### config.mk
export PLATFORM = asap7
export DESIGN_NAME = io_oserdes_flat
export DESIGN_NICKNAME = d
export VERILOG_FILES = /design/src/rtl/io_oserdes_if.sv /design/src/rtl/io_oserdes.sv /design/src/flat_wrapper.sv
export SDC_FILE = /design/constraint.sdc
export NUM_CORES = 1
export LEC_CHECK = 0
export BUFFER_PORTS_ARGS = -buffer_cell BUFx2_ASAP7_75t_R
export CAP_MARGIN = 30
export CELL_PAD_IN_SITES_DETAIL_PLACEMENT = 0
export CELL_PAD_IN_SITES_GLOBAL_PLACEMENT = 1
export CORE_UTILIZATION = 48
export CORNER = BC
export CTS_BUF_LIST = BUFx4_ASAP7_75t_R BUFx8_ASAP7_75t_R
export DETAILED_ROUTE_END_ITERATION = 10
export PLACE_DENSITY = 0.85
export SYNTH_ARGS = -nofsm -noshare
export SYNTH_HDL_FRONTEND = slang
export SYNTH_SLANG_ARGS = --single-unit
export TNS_END_PERCENT = 20
### constraint.sdc
# times in ps, capacitances in fF
create_clock -name IOCLK -period 227 [get_ports IOCLK]
set_input_delay 0 -clock IOCLK [delete_from_list [all_inputs] [get_ports IOCLK]]
set_output_delay 0 -clock IOCLK [all_outputs]
set_load 3 [all_outputs]
### src/rtl/io_oserdes_if.sv
// Word-in / serial-out bundle between fabric, io_oserdes and the IO block pins.
// Latency: none (wires only).
// Backpressure: DREADY from the serializer gates DVALID transfers.
interface io_oserdes_if #(
    parameter int WIDTH = 8
);
    logic [WIDTH-1:0] DIN;
    logic             DVALID;
    logic             DREADY;
    logic             OUT;
    logic             TS;
    logic             BUSY;

    // Fabric side: offers words, observes the pin and status.
    modport master (
        output DIN,
        output DVALID,
        input  DREADY,
        input  OUT,
        input  TS,
        input  BUSY
    );

    // Serializer side: accepts words, drives the pin and status.
    modport slave (
        input  DIN,
        input  DVALID,
        output DREADY,
        output OUT,
        output TS,
        output BUSY
    );
endinterface

### src/rtl/io_oserdes.sv
// Parallel-to-serial pin driver, LSB first, with TS high only while a bit is driven.
// Latency: word accepted at edge N shows bit 0 on OUT/TS in cycle N+1, bit k in cycle N+1+k.
// Backpressure: one-word HOLD buffer; DREADY drops while HOLD is full, giving gapless bursts.
module io_oserdes #(
    parameter int WIDTH = 8
) (
    input  logic        IOCLK,
    input  logic        RST,
    io_oserdes_if.slave s
);
    localparam int            CW   = (WIDTH > 2) ? $clog2(WIDTH) : 1;
    localparam logic [CW-1:0] LAST = CW'(WIDTH - 1);

    typedef enum logic {
        IDLE,
        SHIFT
    } state_t;

    state_t           state_q, state_d;
    logic [WIDTH-1:0] shreg_q, shreg_d;
    logic [WIDTH-1:0] hold_q, hold_d;
    logic             hold_full_q, hold_full_d;
    logic [CW-1:0]    bitcnt_q, bitcnt_d;
    logic             out_q, ts_q;
    logic             xfer;

    // DREADY never looks at DVALID, so no combinational loop through fabric.
    assign s.DREADY = !hold_full_q && !RST;
    assign xfer     = s.DVALID && s.DREADY;
    assign s.OUT    = out_q;
    assign s.TS     = ts_q;
    assign s.BUSY   = (state_q == SHIFT);

    always_comb begin
        state_d     = state_q;
        shreg_d     = shreg_q;
        hold_d      = hold_q;
        hold_full_d = hold_full_q;
        bitcnt_d    = bitcnt_q;
        unique case (state_q)
            IDLE: begin
                if (xfer) begin
                    shreg_d  = s.DIN;
                    bitcnt_d = '0;
                    state_d  = SHIFT;
                end
            end
            SHIFT: begin
                if (bitcnt_q != LAST) begin
                    bitcnt_d = bitcnt_q + CW'(1);
                    if (xfer) begin
                        hold_d      = s.DIN;
                        hold_full_d = 1'b1;
                    end
                end else if (hold_full_q) begin
                    // DREADY is low here, so the held word cannot collide with DIN.
                    shreg_d     = hold_q;
                    hold_full_d = 1'b0;
                    bitcnt_d    = '0;
                end else if (xfer) begin
                    shreg_d  = s.DIN;
                    bitcnt_d = '0;
                end else begin
                    bitcnt_d = '0;
                    state_d  = IDLE;
                end
            end
            default: begin
                state_d = IDLE;
            end
        endcase
    end

    always_ff @(posedge IOCLK) begin
        if (RST) begin
            state_q     <= IDLE;
            shreg_q     <= '0;
            hold_q      <= '0;
            hold_full_q <= 1'b0;
            bitcnt_q    <= '0;
            out_q       <= 1'b0;
            ts_q        <= 1'b0;
        end else begin
            state_q     <= state_d;
            shreg_q     <= shreg_d;
            hold_q      <= hold_d;
            hold_full_q <= hold_full_d;
            bitcnt_q    <= bitcnt_d;
            // Pin registers carry the bit selected by the next state so OUT/TS are flop outputs.
            out_q       <= (state_d == SHIFT) ? shreg_d[bitcnt_d] : 1'b0;
            ts_q        <= (state_d == SHIFT);
        end
    end
endmodule

### src/flat_wrapper.sv
// flat-port wrapper written by rule: the top's interface ports become plain ports
module io_oserdes_flat 
#(
    parameter int WIDTH = 8
)
  (IOCLK, RST, s_DIN, s_DVALID, s_DREADY, s_OUT, s_TS, s_BUSY);
  io_oserdes_if #(.WIDTH(WIDTH)) s_i ();
  input  logic IOCLK;
  input  logic RST;
  input wire logic [$bits(s_i.DIN)-1:0] s_DIN;
  input wire logic [$bits(s_i.DVALID)-1:0] s_DVALID;
  output wire logic [$bits(s_i.DREADY)-1:0] s_DREADY;
  output wire logic [$bits(s_i.OUT)-1:0] s_OUT;
  output wire logic [$bits(s_i.TS)-1:0] s_TS;
  output wire logic [$bits(s_i.BUSY)-1:0] s_BUSY;
  assign s_i.DIN = s_DIN;
  assign s_i.DVALID = s_DVALID;
  assign s_DREADY = s_i.DREADY;
  assign s_OUT = s_i.OUT;
  assign s_TS = s_i.TS;
  assign s_BUSY = s_i.BUSY;
  io_oserdes #(.WIDTH(WIDTH)) u_core (.IOCLK(IOCLK), .RST(RST), .s(s_i));
endmodule
# Word level (Yosys, flattened, before mapping)
# Index checks and enable logic that the tools add are counted.
# Widths: inputs -> output; s select.
[word_totals] ramBits=0 reg_bits=22 mem_count=0 rom_bits=0 output_inout_bits=4 latch_bits=0 wordCells=34
[op_classes] muxes=15 reduce_logical=7 mul=0 n_eq_ne=2 shifts=0 n_bitwise=2 div=0 add_sub_neg=1 magnitude_cmp=1
[ops] cell="$mux 8" n=3
[ops] cell="$pmux 8 s2" n=1
[ops] cell="$mux 1" n=6
[ops] cell="$mux 3" n=2
[ops] cell="$pmux 3 s2" n=1
[ops] cell="$lt 3x4->1 const B" n=1
[ops] cell="$add 3x1->3 const B" n=1
[ops] cell="$bmux 1 s3" n=1
[ops] cell="$ne 3x3->1 const B" n=1
[ops] cell="$reduce_and 3->1" n=1
[ops] cell="$logic_and 1x1->1" n=2
[ops] cell="$logic_not 1->1" n=2
[ops] cell="$ne 2x1->1 const B" n=1
[ops] cell="$not 1->1" n=2
[ops] cell="$pmux 1 s2" n=1
[ops] cell="$reduce_and 2->1" n=1
[ops] cell="$reduce_or 2->1" n=1

# Logic depth before layout (Yosys ltp)
# Gate-level depths: netlist (run 1).
[logic_depth] word_depth=9 depth_mapped=9 depth_no_buf=6

# Worst setup path before layout (run 1)
# OpenSTA, ideal clock, no wires.
[synth_timing] kind="register to register" startpoint="register u_core.bitcnt_q[1]" endpoint="register u_core.hold_q[5]" path_stages_with_launch=9 t_required_ps=211.8 period_less_slack_ps=205.7 path_slack_ps=21.3 n_path_buf=3 setup_ps=15.2 t_arrival_ps=190.4 cell_sequence="DFFHQNx1 -> NOR3x2 -> OR2x2 -> BUFx6f -> OR3x1 -> BUFx6f -> BUFx12f -> NAND2x1 -> OA211x2"
[synth_between] elab_chain_cells=2
[synth_rtl] item="start: declaration" line_no="io_oserdes.sv:23" source="logic [CW-1:0] bitcnt_q, bitcnt_d;"
[synth_rtl] item="start signal: assignment" line_no="io_oserdes.sv:88" source="bitcnt_q <= bitcnt_d;"
[synth_rtl] item="$ne 3x3->1" line_no="io_oserdes.sv:49" source="if (bitcnt_q != LAST) begin"
[synth_rtl] item="$reduce_and 3->1 (no source line)"
[synth_rtl] item="end signal: assignment" line_no="io_oserdes.sv:86" source="hold_q <= hold_d;"
[synth_rtl] item="end: declaration" line_no="io_oserdes.sv:21" source="logic [WIDTH-1:0] hold_q, hold_d;"
# No other way between the ends.
# A chain may end at the register's enable or synchronous reset.

# Final worst setup path (run 1)
[layout_timing] startpoint="register u_core.bitcnt_q[1]" endpoint="register u_core.out_q (netlist: u_core.s.OUT)"
[layout_between] elab_chain_cells=5 elab_cells_between_ends=13
[layout_rtl] item="$add 3x1->3 or $ne 3x3->1 (tied branches)" line_no="io_oserdes.sv:50, io_oserdes.sv:49"
[layout_rtl] item="$mux 3, or another cell as far along" line_no="io_oserdes.sv:49"
[layout_rtl] item="$pmux 3 s2, or another cell as far along" line_no="io_oserdes.sv:40" source="unique case (state_q)"
[layout_rtl] item="$bmux 1 s3 or $not 1->1 (tied branches)"
[layout_rtl] item="$mux 1 (not written as such) or $reduce_or 2->1 (tied branches)"
[layout_rtl] item="end signal: assignment" line_no="io_oserdes.sv:90" source="out_q <= (state_d == SHIFT) ? shreg_d[bitcnt_d] : 1'b0;"
[layout_rtl] item="end: declaration" line_no="io_oserdes.sv:24" source="logic out_q, ts_q;"
# Parallel ways exist; a longest one is shown, timed or not. The select of a mux whose other input is x is not followed.

==> impl_results.md, run 1 <==
- Final wirelength: approximately 350 um
- Avg WL per Cell: ~1.6 um
- Cell Area, Synth: between 15 and 20 um2
- Power per cell area: ~16000 nW/um2
- Leading cell type in the layout, fill and taps excluded: BUFx2
- Crit. End Element: flop
- Worst Path Arrival: 252 ps
- Worst hold path type: input pin to flop
- Residual DRC: 0
- Slowest cell on the critical path: DFFHQNx1
- Die Span X: around 8.2 um
- Flops & latches, synth: 22
- CP Class: flop to flop
- Post-route setup TNS: 0 ps
- Commonest cells after routing, fill and taps aside: 36 x BUFx2, 22 x DFFHQNx1, 14 x OA211x2
- Starting DRT DRC Count: 13
- Cells after synthesis: between 100 and 150
- WP depth: 6
- H-tree levels: 1
- CTS root buf: BUFx4
- Run status: completed
- CP bufs+invs: 0
- Inserted Clock Buffers: 3
- Fin. Hold Viols: 0
- Row cnt: 22
- Final Power: 350 uW
- Post-route ant nets: 0
- Worst slew pin tran: between 80 and 90 ps
- Tcrit/Tclk final: 0.937
- Initial Util: 0.501
- Clk buf depth: 2
- Via count: roughly 1400
- VDD IR max: 0.00465 V
- All-Layer GR Usage: 0.0672
- TritonCTS clock tree: built
- GRT M4 Usage: 0.0161
- I/O pins: 15
- Crit path cell chain: NOR3x2 > AO21x2 > OA211x2 > OR4x1 > AND4x1 > AO221x2
- WP data required: between 200 and 300 ps
- Reg clk slew, reported paths: approximately 18 ps
- Hpwl dp: ~240 um
- Core area: 36.2 um2
- Largest net degree at the start of global routing: 20
- Die area: 66.5 um2
- Post CTS Setup Buffer Count: 0
- Final setup violating endpoints: 0
- DIE HEIGHT: about 8.2 um
- Top post-synthesis cells by area: DFFHQNx1 35%, OA211x2 9.0%, OA21x2 6.2%, OR3x1 5.8%, OAI22x1 5.6%
- Yosys warns: 1
- Top-area cell type share of the netlist area: 0.353
- Syn nets: about 150
- Reg2Reg Depth: 6
- Worst R2R End: u_core.s.OUT$_SDFF_PP0_
- Worst Path Max Fanout: 9
- CP top delay family: compound AO/OA/AOI/OAI gates
- N_diodes: 0
- RR Startpoint: u_core.bitcnt_q[1]$_SDFF_PP0_
- Drt pass-1 iters: 2
- Minimum clock period: between 200 and 250 ps
- Synth cell types: 30
- CP Launch Type: flop
- Share of layout cells above drive strength 1: 0.503
- Worst slew margin: 0.733
- Clock Latency Late Sink: 39 ps
- M3 GRT Util: 0.137
- Syn_area_per_cell: between 0.1 and 0.15 um2
- Max Clock Freq: between 4000 and 5000 MHz
- CP Launch Point: u_core.bitcnt_q[1]$_SDFF_PP0_
- Slowest cell delay on critical path: about 60 ps
- Vias in the first global route: around 1300
- M2 GRT Util: 0.149
- Seq/Total Area, Yosys: 0.353
- Residual overflow from global routing: 0
- RSZ-0062 raised after global routing: no
- Gr busiest metal: M2
- Global-route wire length before repair: roughly 580 um
- Clock Sinks: 22
- Max cap viols: 0
- Total Nets Final: between 150 and 200
- Slew Viols, Final: 0
- Setup crit end: u_core.s.OUT$_SDFF_PP0_
- Port Buffer Count: 14
- Leakage Power: 0.0130 uW
- Clock skew: ~1.6 ps
- Placer Congestion: 0.466
- Area leader, netlist: DFFHQNx1
- Via density: about 6.5
- Area Overhead vs Synth: 19.6%
- R2r setup slk: approximately 14 ps
==> cell usage after synthesis <==
cell,n
DFFHQNx1,22
OA211x2,14
INVx1,12
OR3x1,12
OA21x2,11
NAND2x1,10
AND2x2,7
OAI22x1,7
AO21x1,5
BUFx6f,4
OAI21x1,4
BUFx2,3
OR4x1,3
AND4x1,2
AOI21x1,2
BUFx3,2
NOR2x1,2
OR5x1,2
AO21x2,1
AO221x2,1
AO32x1,1
AOI221x1,1
BUFx12f,1
BUFx4f,1
INVx2,1
NAND2x2,1
NOR3x2,1
OA31x2,1
OR2x2,1
OR4x2,1
==> cell type report <==
class	count	area, um2
clock buffers	4	0.481
fillers	206	14.5
inverters	13	0.583
multi-input cells	90	9.81
flip-flops and latches	22	6.42
well taps	44	1.28
repair buffers	42	3.15
==> per-stage QoR <==
| step | utilization | worst slack, ps | hold slack, ps | cells | instance area, um2 |
|---|---|---|---|---|---|
| after floorplan | - | 21.3 | 5.95 | 136 | 18.2 |
| after global placement | 0.542 | 16.4 | 22.2 | 189 | 19.6 |
| after detailed placement | 0.542 | 14.3 | 22.7 | 189 | 19.6 |
| after CTS | 0.599 | 16.3 | 3.62 | 215 | 21.7 |
| after global routing | 0.599 | 11.4 | 3.50 | 215 | 21.7 |
| final | 0.599 | 14.2 | 3.65 | 215 | 21.7 |
==> report_power, final <==
| part | internal, uW | switching [uW] |
|---|---|---|
| combinational | 44.9 | 41.4 |
| sequential | 158 | 8.62 |
| clock | 51.6 | 45.4 |
==> how the worst min path moves through the flow <==
stage             start                              end  cells past startpoint
6_report       s_DIN[2]    u_core.hold_q[2]$_SDFFE_PP0P_                      4
5_1_grt        s_DIN[5]    u_core.hold_q[5]$_SDFFE_PP0P_                      4
4_1_cts        s_DIN[5]    u_core.hold_q[5]$_SDFFE_PP0P_                      4
3_5_place_dp   s_DVALID  u_core.hold_full_q$_SDFFE_PP0P_                      3
3_3_place_gp   s_DVALID  u_core.hold_full_q$_SDFFE_PP0P_                      3
2_1_floorplan  s_DVALID  u_core.hold_full_q$_SDFFE_PP0P_                      2
==> layer usage <==
layer | vias up | wire length [um]
M1 | 559 | -
M2 | 756 | 133
M3 | 73 | 171
M4 | 15 | 26
M5 | 0 | 13
M6 | 0 | 0
M7 | - | 0
==> flip-flops by register name (all words and copies together), names as in the netlist <==
signal / flops
u_core.hold_q: 8
u_core.shreg_q: 8
u_core.bitcnt_q: 3
u_core.hold_full_q: 1
u_core.s.BUSY: 1
u_core.s.OUT: 1
==> logic make-up (layout without fill, tap and decap cells) <==
kind of cell	Yosys count	in the layout	synth area share
AOI/OAI and AO/OA	48	48	0.315
buffers and inverters	24	59	0.107
DFF	22	22	0.353
and+or+nand+nor	42	42	0.226
==> what timing repair did <==
item                                   CTS  global route
endpoints found under the hold margin   11             0
hold buffers                            22             0
gates resized for setup                  0             0
==> worst register-to-register path, stage by stage, from the launching register on <==
cell and delay, ps:
DFFHQNx1 59, NOR3x2 23, AO21x2 31, OA211x2 34, OR4x1 26, AND4x1 15
AO221x2 25
Note: power is estimated with default switching activity, not from simulation.
==> run 2, diff against run 1 <==
--- a/config.mk
+++ b/config.mk
@@ -5,6 +5,7 @@
 export SDC_FILE = /design/constraint.sdc
 export NUM_CORES = 1
 export LEC_CHECK = 0
+export ABC_AREA = 1
 export BUFFER_PORTS_ARGS = -buffer_cell BUFx2_ASAP7_75t_R
 export CAP_MARGIN = 30
 export CELL_PAD_IN_SITES_DETAIL_PLACEMENT = 0
==> run 2 against run 1 <==
Effect of this change:
- total power increased by 3.0%
- first-iteration DRC count rose by 54%
- critical path depth is 1 higher
- cell count increased by 6.5%
- area after synthesis increased by 5.1%
- synthesized cell count increased by 11%
- hold slack gained 0.12 ps
- worst setup slack better by 18 ps
- register-to-register slack better by 18 ps
==> impl_results.md, run 2 <==
- Run status: completed (unchanged)
- Slew Viols, Final: 0 (unchanged)
- Yosys warns: 1 (unchanged)
- Multi-input combinational cell area: 10.9 um2 (was 9.81 um2)
- Top-area cell type share of the netlist area: 0.336 (was 0.353)
- Area Overhead vs Synth: 19.0% (was 19.6%)
- Clock skew: 1.64 ps (was 1.57 ps)
- Cell Area, Synth: 19.1 um2 (was 18.2 um2)
- Seq/Total Area, Yosys: 0.336 (was 0.353)
- Layout fillers: 220 (was 206)
- Max Clock Freq: 5120 MHz (was 4700 MHz)
- Starting DRT DRC Count: 20 (was 13)
- Syn nets: 162 (was 147)
- Crit. End Element: flop (unchanged)
- Worst Path Max Fanout: 9 (unchanged)
- I/O pins: 15 (unchanged)
- Avg WL per Cell: 1.45 um (was 1.60 um)
- Top post-synthesis cells by area: DFFHQNx1 34%, NAND2x1 15%, OAI21x1 12%, AOI21x1 9.2%, OA211x2 5.5% (was DFFHQNx1 35%, OA211x2 9.0%, OA21x2 6.2%, OR3x1 5.8%, OAI22x1 5.6%)
- Worst slew margin: 0.720 (was 0.733)
- Final setup violating endpoints: 0 (unchanged)
- WP data required: 267 ps (was 266 ps)
- Power per cell area: 15900 nW/um2 (was 16100 nW/um2)
- Row cnt: 23 (was 22)
- Die area: 69.0 um2 (was 66.5 um2)
- Fin. Hold Viols: 0 (unchanged)
- All-Layer GR Usage: 0.0673 (was 0.0672)
- Worst hold path type: input pin to flop (unchanged)
- Slowest cell delay on critical path: 57 ps (was 59 ps)
- Drt pass-1 iters: 2 (unchanged)
- VDD IR max: 0.00435 V (was 0.00465 V)
- DR WL M4: 18 um (was 26 um)
- Post-synth ARST share: 0 (unchanged)
- Clk buf depth: 2 (unchanged)
- Ys flop type: DFFHQNx1 (unchanged)
- Pre-CTS setup slack: 26.3 ps (was 14.3 ps)
- Port Buffer Count: 14 (unchanged)
- DIE HEIGHT: 8.31 um (was 8.15 um)
- Via density: 5.89 (was 6.53)
- Final wirelength: 333 um (was 345 um)
- Placed Area: 20.8 um2 (was 19.6 um2)
- Minimum clock period: 195 ps (was 213 ps)
- Initial Util: 0.491 (was 0.501)
- Post-route ant nets: 0 (unchanged)
- Clock Sinks: 22 (unchanged)
- Residual DRC: 0 (unchanged)
- Max cap viols: 0 (unchanged)
- TritonCTS clock tree: built (unchanged)
- Clock Latency Late Sink: 40 ps (was 39 ps)
- RSZ-0062 raised after global routing: no (unchanged)
- Most numerous cell in the Yosys netlist: NAND2x1 (was DFFHQNx1)
- Placer Congestion: 0.463 (was 0.466)
- Reg clk slew, reported paths: 18 ps (about the same)
- Core area: 38.9 um2 (was 36.2 um2)
- Setup WS post-layout: 31.8 ps (was 14.2 ps)
- Vias in the first global route: 1378 (was 1343)
- Worst Path Arrival: 235 ps (was 252 ps)
- Post-route setup TNS: 0 ps (unchanged)
- Inserted Clock Buffers: 3 (unchanged)
- Slowest cell on the critical path: DFFHQNx1 (unchanged)
- Share of layout cells above drive strength 1: 0.372 (was 0.503)
- Most frequent CP cell: AOI21x1
- H-tree levels: 1 (unchanged)
- CP Class: flop to flop (unchanged)
- N_diodes: 0 (unchanged)
- Commonest cells after routing, fill and taps aside: 33 x BUFx2, 32 x NAND2x1, 22 x DFFHQNx1 (was 36 x BUFx2, 22 x DFFHQNx1, 14 x OA211x2)
- Leakage Power: 0.0139 uW (was 0.0130 uW)
- Leading cell type in the layout, fill and taps excluded: BUFx2 (unchanged)
- Syn_area_per_cell: 0.126 um2 (was 0.134 um2)
- Largest net degree at the start of global routing: 21 (was 20)
- Flops & latches, synth: 22 (unchanged)
- CTS root buf: BUFx4 (unchanged)
- Largest regs: u_core.hold_q: 8 flops, u_core.shreg_q: 8 flops, u_core.bitcnt_q: 3 flops (unchanged)
- Cells after synthesis: 151 (was 136)
- Hold Slack: 3.77 ps (was 3.65 ps)
- Area leader, netlist: DFFHQNx1 (unchanged)
- Post-synth top cells: 32 x NAND2x1, 22 x DFFHQNx1, 19 x OAI21x1 (was 22 x DFFHQNx1, 14 x OA211x2, 12 x INVx1, 12 x OR3x1, 11 x OA21x2)
- Worst slew pin tran: 89.5 ps (was 85.5 ps)
- Synth cell types: 23 (was 30)
- Post CTS Setup Buffer Count: 0 (unchanged)
- Tcrit/Tclk final: 0.860 (was 0.937)
- Hpwl dp: 243 um (was 242 um)
- Global-route wire length before repair: 583 um (was 576 um)
- CP Launch Type: flop (unchanged)
- Routed wl M3: 171 um (unchanged)
- Crit path cell chain: NOR3x1 > AOI21x1 > AOI21x1 > OAI21x1 > AOI21x1 > OAI21x1 > AOI21x1 (was NOR3x2 > AO21x2 > OA211x2 > OR4x1 > AND4x1 > AO221x2)
- Register area: 6.42 um2 (unchanged)
- Design area: 22.7 um2 (was 21.7 um2)
- Total Nets Final: 195 (was 183)
- Via count: 1348 (was 1403)
- Wl on M2: 131 um (was 133 um)
- Residual overflow from global routing: 0 (unchanged)
- Die Span X: 8.31 um (was 8.15 um)
-- run 2: power breakdown --
group	leakage, uW	switching, uW	total (uW)	internal (uW)
Combinational	0.00992	55.1	93.8	38.7
Clock	0.000381	47.2	98.8	51.6
Sequential	0.00360	9.82	168	158
-- run 2: logic make-up (layout without fill, tap and decap cells) --
family,Yosys count,in the layout,synth area share
flip-flops,22,22,0.336
AND/OR/NAND/NOR,45,45,0.223
XOR/XNOR,2,2,0.0168
AO/OA/AOI/OAI,56,56,0.330
buffers and inverters,26,58,0.0940
-- run 2: cell type report --
type,instances,area share
multi-input combinational,103,0.479
sequential,22,0.282
timing repair buffer,36,0.117
tap,46,0.0591
inverter,18,0.0411
clock buffer,4,0.0212
-- run 2: worst max-delay path: cells and delay by family (launching register included) --
kind	cells	cell delay, ps
simple gates	1	27
flops	1	57
compound gates	6	108
-- run 2: stage by stage --
step                total power (uW)  cells  utilization
global placement                 259    206        0.536
floorplan                        253    151            -
global route                     369    229        0.584
detailed placement               261    206        0.536
finish                           361    229        0.584
CTS                              362    229        0.584
-- run 2: worst paths after layout --
path                                  end                          start  cells after the start  slack (ps)
max               u_core.s.OUT$_SDFF_PP0_  u_core.bitcnt_q[0]$_SDFF_PP0_                      7          32
min          u_core.shreg_q[2]$_SDFF_PP0_                       s_DVALID                      4           4
max reg2reg       u_core.s.OUT$_SDFF_PP0_  u_core.bitcnt_q[0]$_SDFF_PP0_                      7          32
min reg2reg  u_core.shreg_q[1]$_SDFF_PP0_  u_core.hold_q[1]$_SDFFE_PP0P_                      2          55
-- run 2: layer usage --
layer | track usage | vias to the layer above | part of all wire
M7 | 0 | - | 0
M6 | 0 | 0 | 0
M5 | 0.0256 | 0 | 0.036
M4 | 0.0195 | 14 | 0.054
M3 | 0.143 | 45 | 0.51
M2 | 0.138 | 730 | 0.39
M1 | - | 559 | -
-- run 2: timing repair --
item	4_1_cts	5_1_grt
endpoints found under the hold margin	17	0
resized for setup	0	0
hold buffers	19	0
==> run 3, diff against run 2 <==
--- a/config.mk
+++ b/config.mk
@@ -10,11 +10,12 @@
 export CAP_MARGIN = 30
 export CELL_PAD_IN_SITES_DETAIL_PLACEMENT = 0
 export CELL_PAD_IN_SITES_GLOBAL_PLACEMENT = 1
-export CORE_UTILIZATION = 48
+export CORE_UTILIZATION = 29
 export CORNER = BC
 export CTS_BUF_LIST = BUFx4_ASAP7_75t_R BUFx8_ASAP7_75t_R
+export CTS_CLUSTER_DIAMETER = 15
 export DETAILED_ROUTE_END_ITERATION = 10
-export PLACE_DENSITY = 0.85
+export PLACE_DENSITY = 0.58
 export SYNTH_ARGS = -nofsm -noshare
 export SYNTH_HDL_FRONTEND = slang
 export SYNTH_SLANG_ARGS = --single-unit
==> run 3 against run 2 <==
Effect of this change:
- global-route usage shrank 2.0 points
- utilization fell by 22 points
- critical endpoint unchanged
- register-to-register slack better by 5 ps
- clock skew rose by 0.61 ps
- routed wire length increased by 7.5%
- cell count grew 5.7%
- combinational power up 1%
==> impl_results.md, run 3 (synthesized netlist as in run 2, its figures left out) <==
- Fin util: 0.367 (was 0.584)
- DR WL M4: 17 um (was 18 um)
- Worst Path Arrival: 223 ps (was 235 ps)
- CP Launch Type: flop (unchanged)
- Power per cell area: 15000 nW/um2 (was 15900 nW/um2)
- I/O pins: 15 (unchanged)
- Leakage Power: 0.0139 uW (about the same)
- All-Layer GR Usage: 0.0469 (was 0.0673)
- # resized after CTS: 0 (unchanged)
- Row cnt: 29 (was 23)
- Via count: 1327 (was 1348)
- Hold Buf Count CTS: 19 (unchanged)
- Clk buf depth: 2 (unchanged)
- Post CTS Setup Buffer Count: 0 (unchanged)
- Worst Path Max Fanout: 7 (was 9)
- Port Buffer Count: 14 (unchanged)
- Clock Sinks: 22 (unchanged)
- Max Clock Freq: 5250 MHz (was 5120 MHz)
- CP Class: flop to flop (unchanged)
- Placer Congestion: 0.516 (was 0.463)
- Slew Viols, Final: 0 (unchanged)
- Hold EP: u_core.shreg_q[2]$_SDFF_PP0_ (unchanged)
- Design area: 23.1 um2 (was 22.7 um2)
- Via density: 5.48 (was 5.89)
- Uppermost layer routed: M5 (unchanged)
- Hpwl dp: 257 um (was 243 um)
- Vias in the first global route: 1367 (was 1378)
- Initial Util: 0.303 (was 0.491)
- Area Overhead vs Synth: 21.1% (was 19.0%)
- Reg clk slew, reported paths: 20 ps (was 18 ps)
- WP data required: 259 ps (was 267 ps)
- Total Nets Final: 196 (was 195)
- Worst R2R End: u_core.s.OUT$_SDFF_PP0_ (unchanged)
- Fin. Hold Viols: 0 (unchanged)
- Tcrit/Tclk final: 0.839 (was 0.860)
- Worst Hold Depth: 4 (unchanged)
- Worst slew pin tran: 82.5 ps (was 89.5 ps)
- Residual overflow from global routing: 0 (unchanged)
- Total placed cells including tap cells: 219 (was 206)
- Die Span X: 10.1 um (was 8.31 um)
- Post-route ant nets: 0 (unchanged)
- Global-route wire length before repair: 603 um (was 583 um)
- Worst hold path type: input pin to flop (unchanged)
- Inserted Clock Buffers: 3 (unchanged)
- Max cap viols: 0 (unchanged)
- Minimum clock period: 190 ps (was 195 ps)
- Placed Area: 21.3 um2 (was 20.8 um2)
- Core area: 63.0 um2 (was 38.9 um2)
- N_diodes: 0 (unchanged)
- VDD IR max: 0.00298 V (was 0.00435 V)
- Routed wl M3: 168 um (was 171 um)
- CTS root buf: BUFx4 (unchanged)
- Reg2Reg Depth: 8 (was 7)
- Largest net degree at the start of global routing: 21 (unchanged)
- Drt pass-1 iters: 3 (was 2)
- Final setup violating endpoints: 0 (unchanged)
- Starting DRT DRC Count: 16 (was 20)
- Die area: 102 um2 (was 69.0 um2)
- RR Startpoint: u_core.hold_full_q$_SDFFE_PP0P_ (was u_core.bitcnt_q[0]$_SDFF_PP0_)
- RSZ-0062 raised after global routing: no (unchanged)
- HP Start: s_DVALID (unchanged)
- Residual DRC: 0 (unchanged)
- Commonest cells after routing, fill and taps aside: 33 x BUFx2, 32 x NAND2x1, 22 x DFFHQNx1 (unchanged)
- DIE HEIGHT: 10.1 um (was 8.31 um)
- Clock Latency Late Sink: 40 ps (about the same)
- Final wirelength: 358 um (was 333 um)
- R2r setup slk: 37 ps (was 32 ps)
- H-tree levels: 1 (unchanged)
- Wl on M2: 165 um (was 131 um)
- Crit. End Element: flop (unchanged)
- Run status: completed (unchanged)
- Layout Cells excl Fill: 242 (was 229)
- TritonCTS clock tree: built (unchanged)
- Clock skew: 2.25 ps (was 1.64 ps)
- Post-route setup TNS: 0 ps (unchanged)
- Leading cell type in the layout, fill and taps excluded: BUFx2 (unchanged)
- Largest regs: u_core.hold_q: 8 flops, u_core.shreg_q: 8 flops, u_core.bitcnt_q: 3 flops (unchanged)
- Share of layout cells above drive strength 1: 0.375 (was 0.372)
- Worst slew margin: 0.742 (was 0.720)
- Avg WL per Cell: 1.48 um (was 1.45 um)
run 3: critical path, cell delays in order, from the launching register on:
cell	delay (ps)
DFFHQNx1	56
AND3x1	39
BUFx6f	22
NAND2x1	9
AOI21x1	12
OAI21x1	11
AOI21x1	11
OAI21x1	9
AOI21x1	9
run 3: per-stage QoR:
stage	setup slack (ps)	hold WS, ps	power (uW)
floorplan	37.9	-3.60	253
global placement	32.6	14.6	262
detailed placement	30.1	15.4	262
CTS	35.6	3.10	350
global route	29.3	3.18	358
finish	36.5	2.94	347
run 3: worst max path at each step:
stage	end	slack, ps	from
floorplan	u_core.s.OUT$_SDFF_PP0_	38	u_core.hold_full_q$_SDFFE_PP0P_
global placement	u_core.s.OUT$_SDFF_PP0_	33	u_core.bitcnt_q[0]$_SDFF_PP0_
detailed placement	u_core.s.OUT$_SDFF_PP0_	30	u_core.bitcnt_q[0]$_SDFF_PP0_
CTS	u_core.s.OUT$_SDFF_PP0_	36	u_core.bitcnt_q[0]$_SDFF_PP0_
global route	u_core.s.OUT$_SDFF_PP0_	29	u_core.bitcnt_q[0]$_SDFF_PP0_
finish	u_core.s.OUT$_SDFF_PP0_	37	u_core.hold_full_q$_SDFFE_PP0P_
run 3: layer usage:
| metal | vias up | GRT usage |
|---|---|---|
| M7 | - | 0 |
| M6 | 0 | 0 |
| M5 | 0 | 0.0148 |
| M4 | 8 | 0.0118 |
| M3 | 34 | 0.0921 |
| M2 | 724 | 0.108 |
| M1 | 561 | - |
run 3: layout make-up:
cell class / instances / area (um2)
fillers: 321 / 39.9
well taps: 58 / 1.69
clock inverters: 1 / 0.0729
flip-flops and latches: 22 / 6.42
clock buffers: 3 / 0.306
inverters: 18 / 0.933
repair buffers: 37 / 2.81
multi-input cells: 103 / 10.9
run 3: where the power goes:
group / switching, uW / total, uW / internal [uW]
clock: 49.6 / 83.9 / 34.3
sequential: 9.71 / 168 / 158
combinational: 55.0 / 95.0 / 40.0
total: 114 / 347 / 232
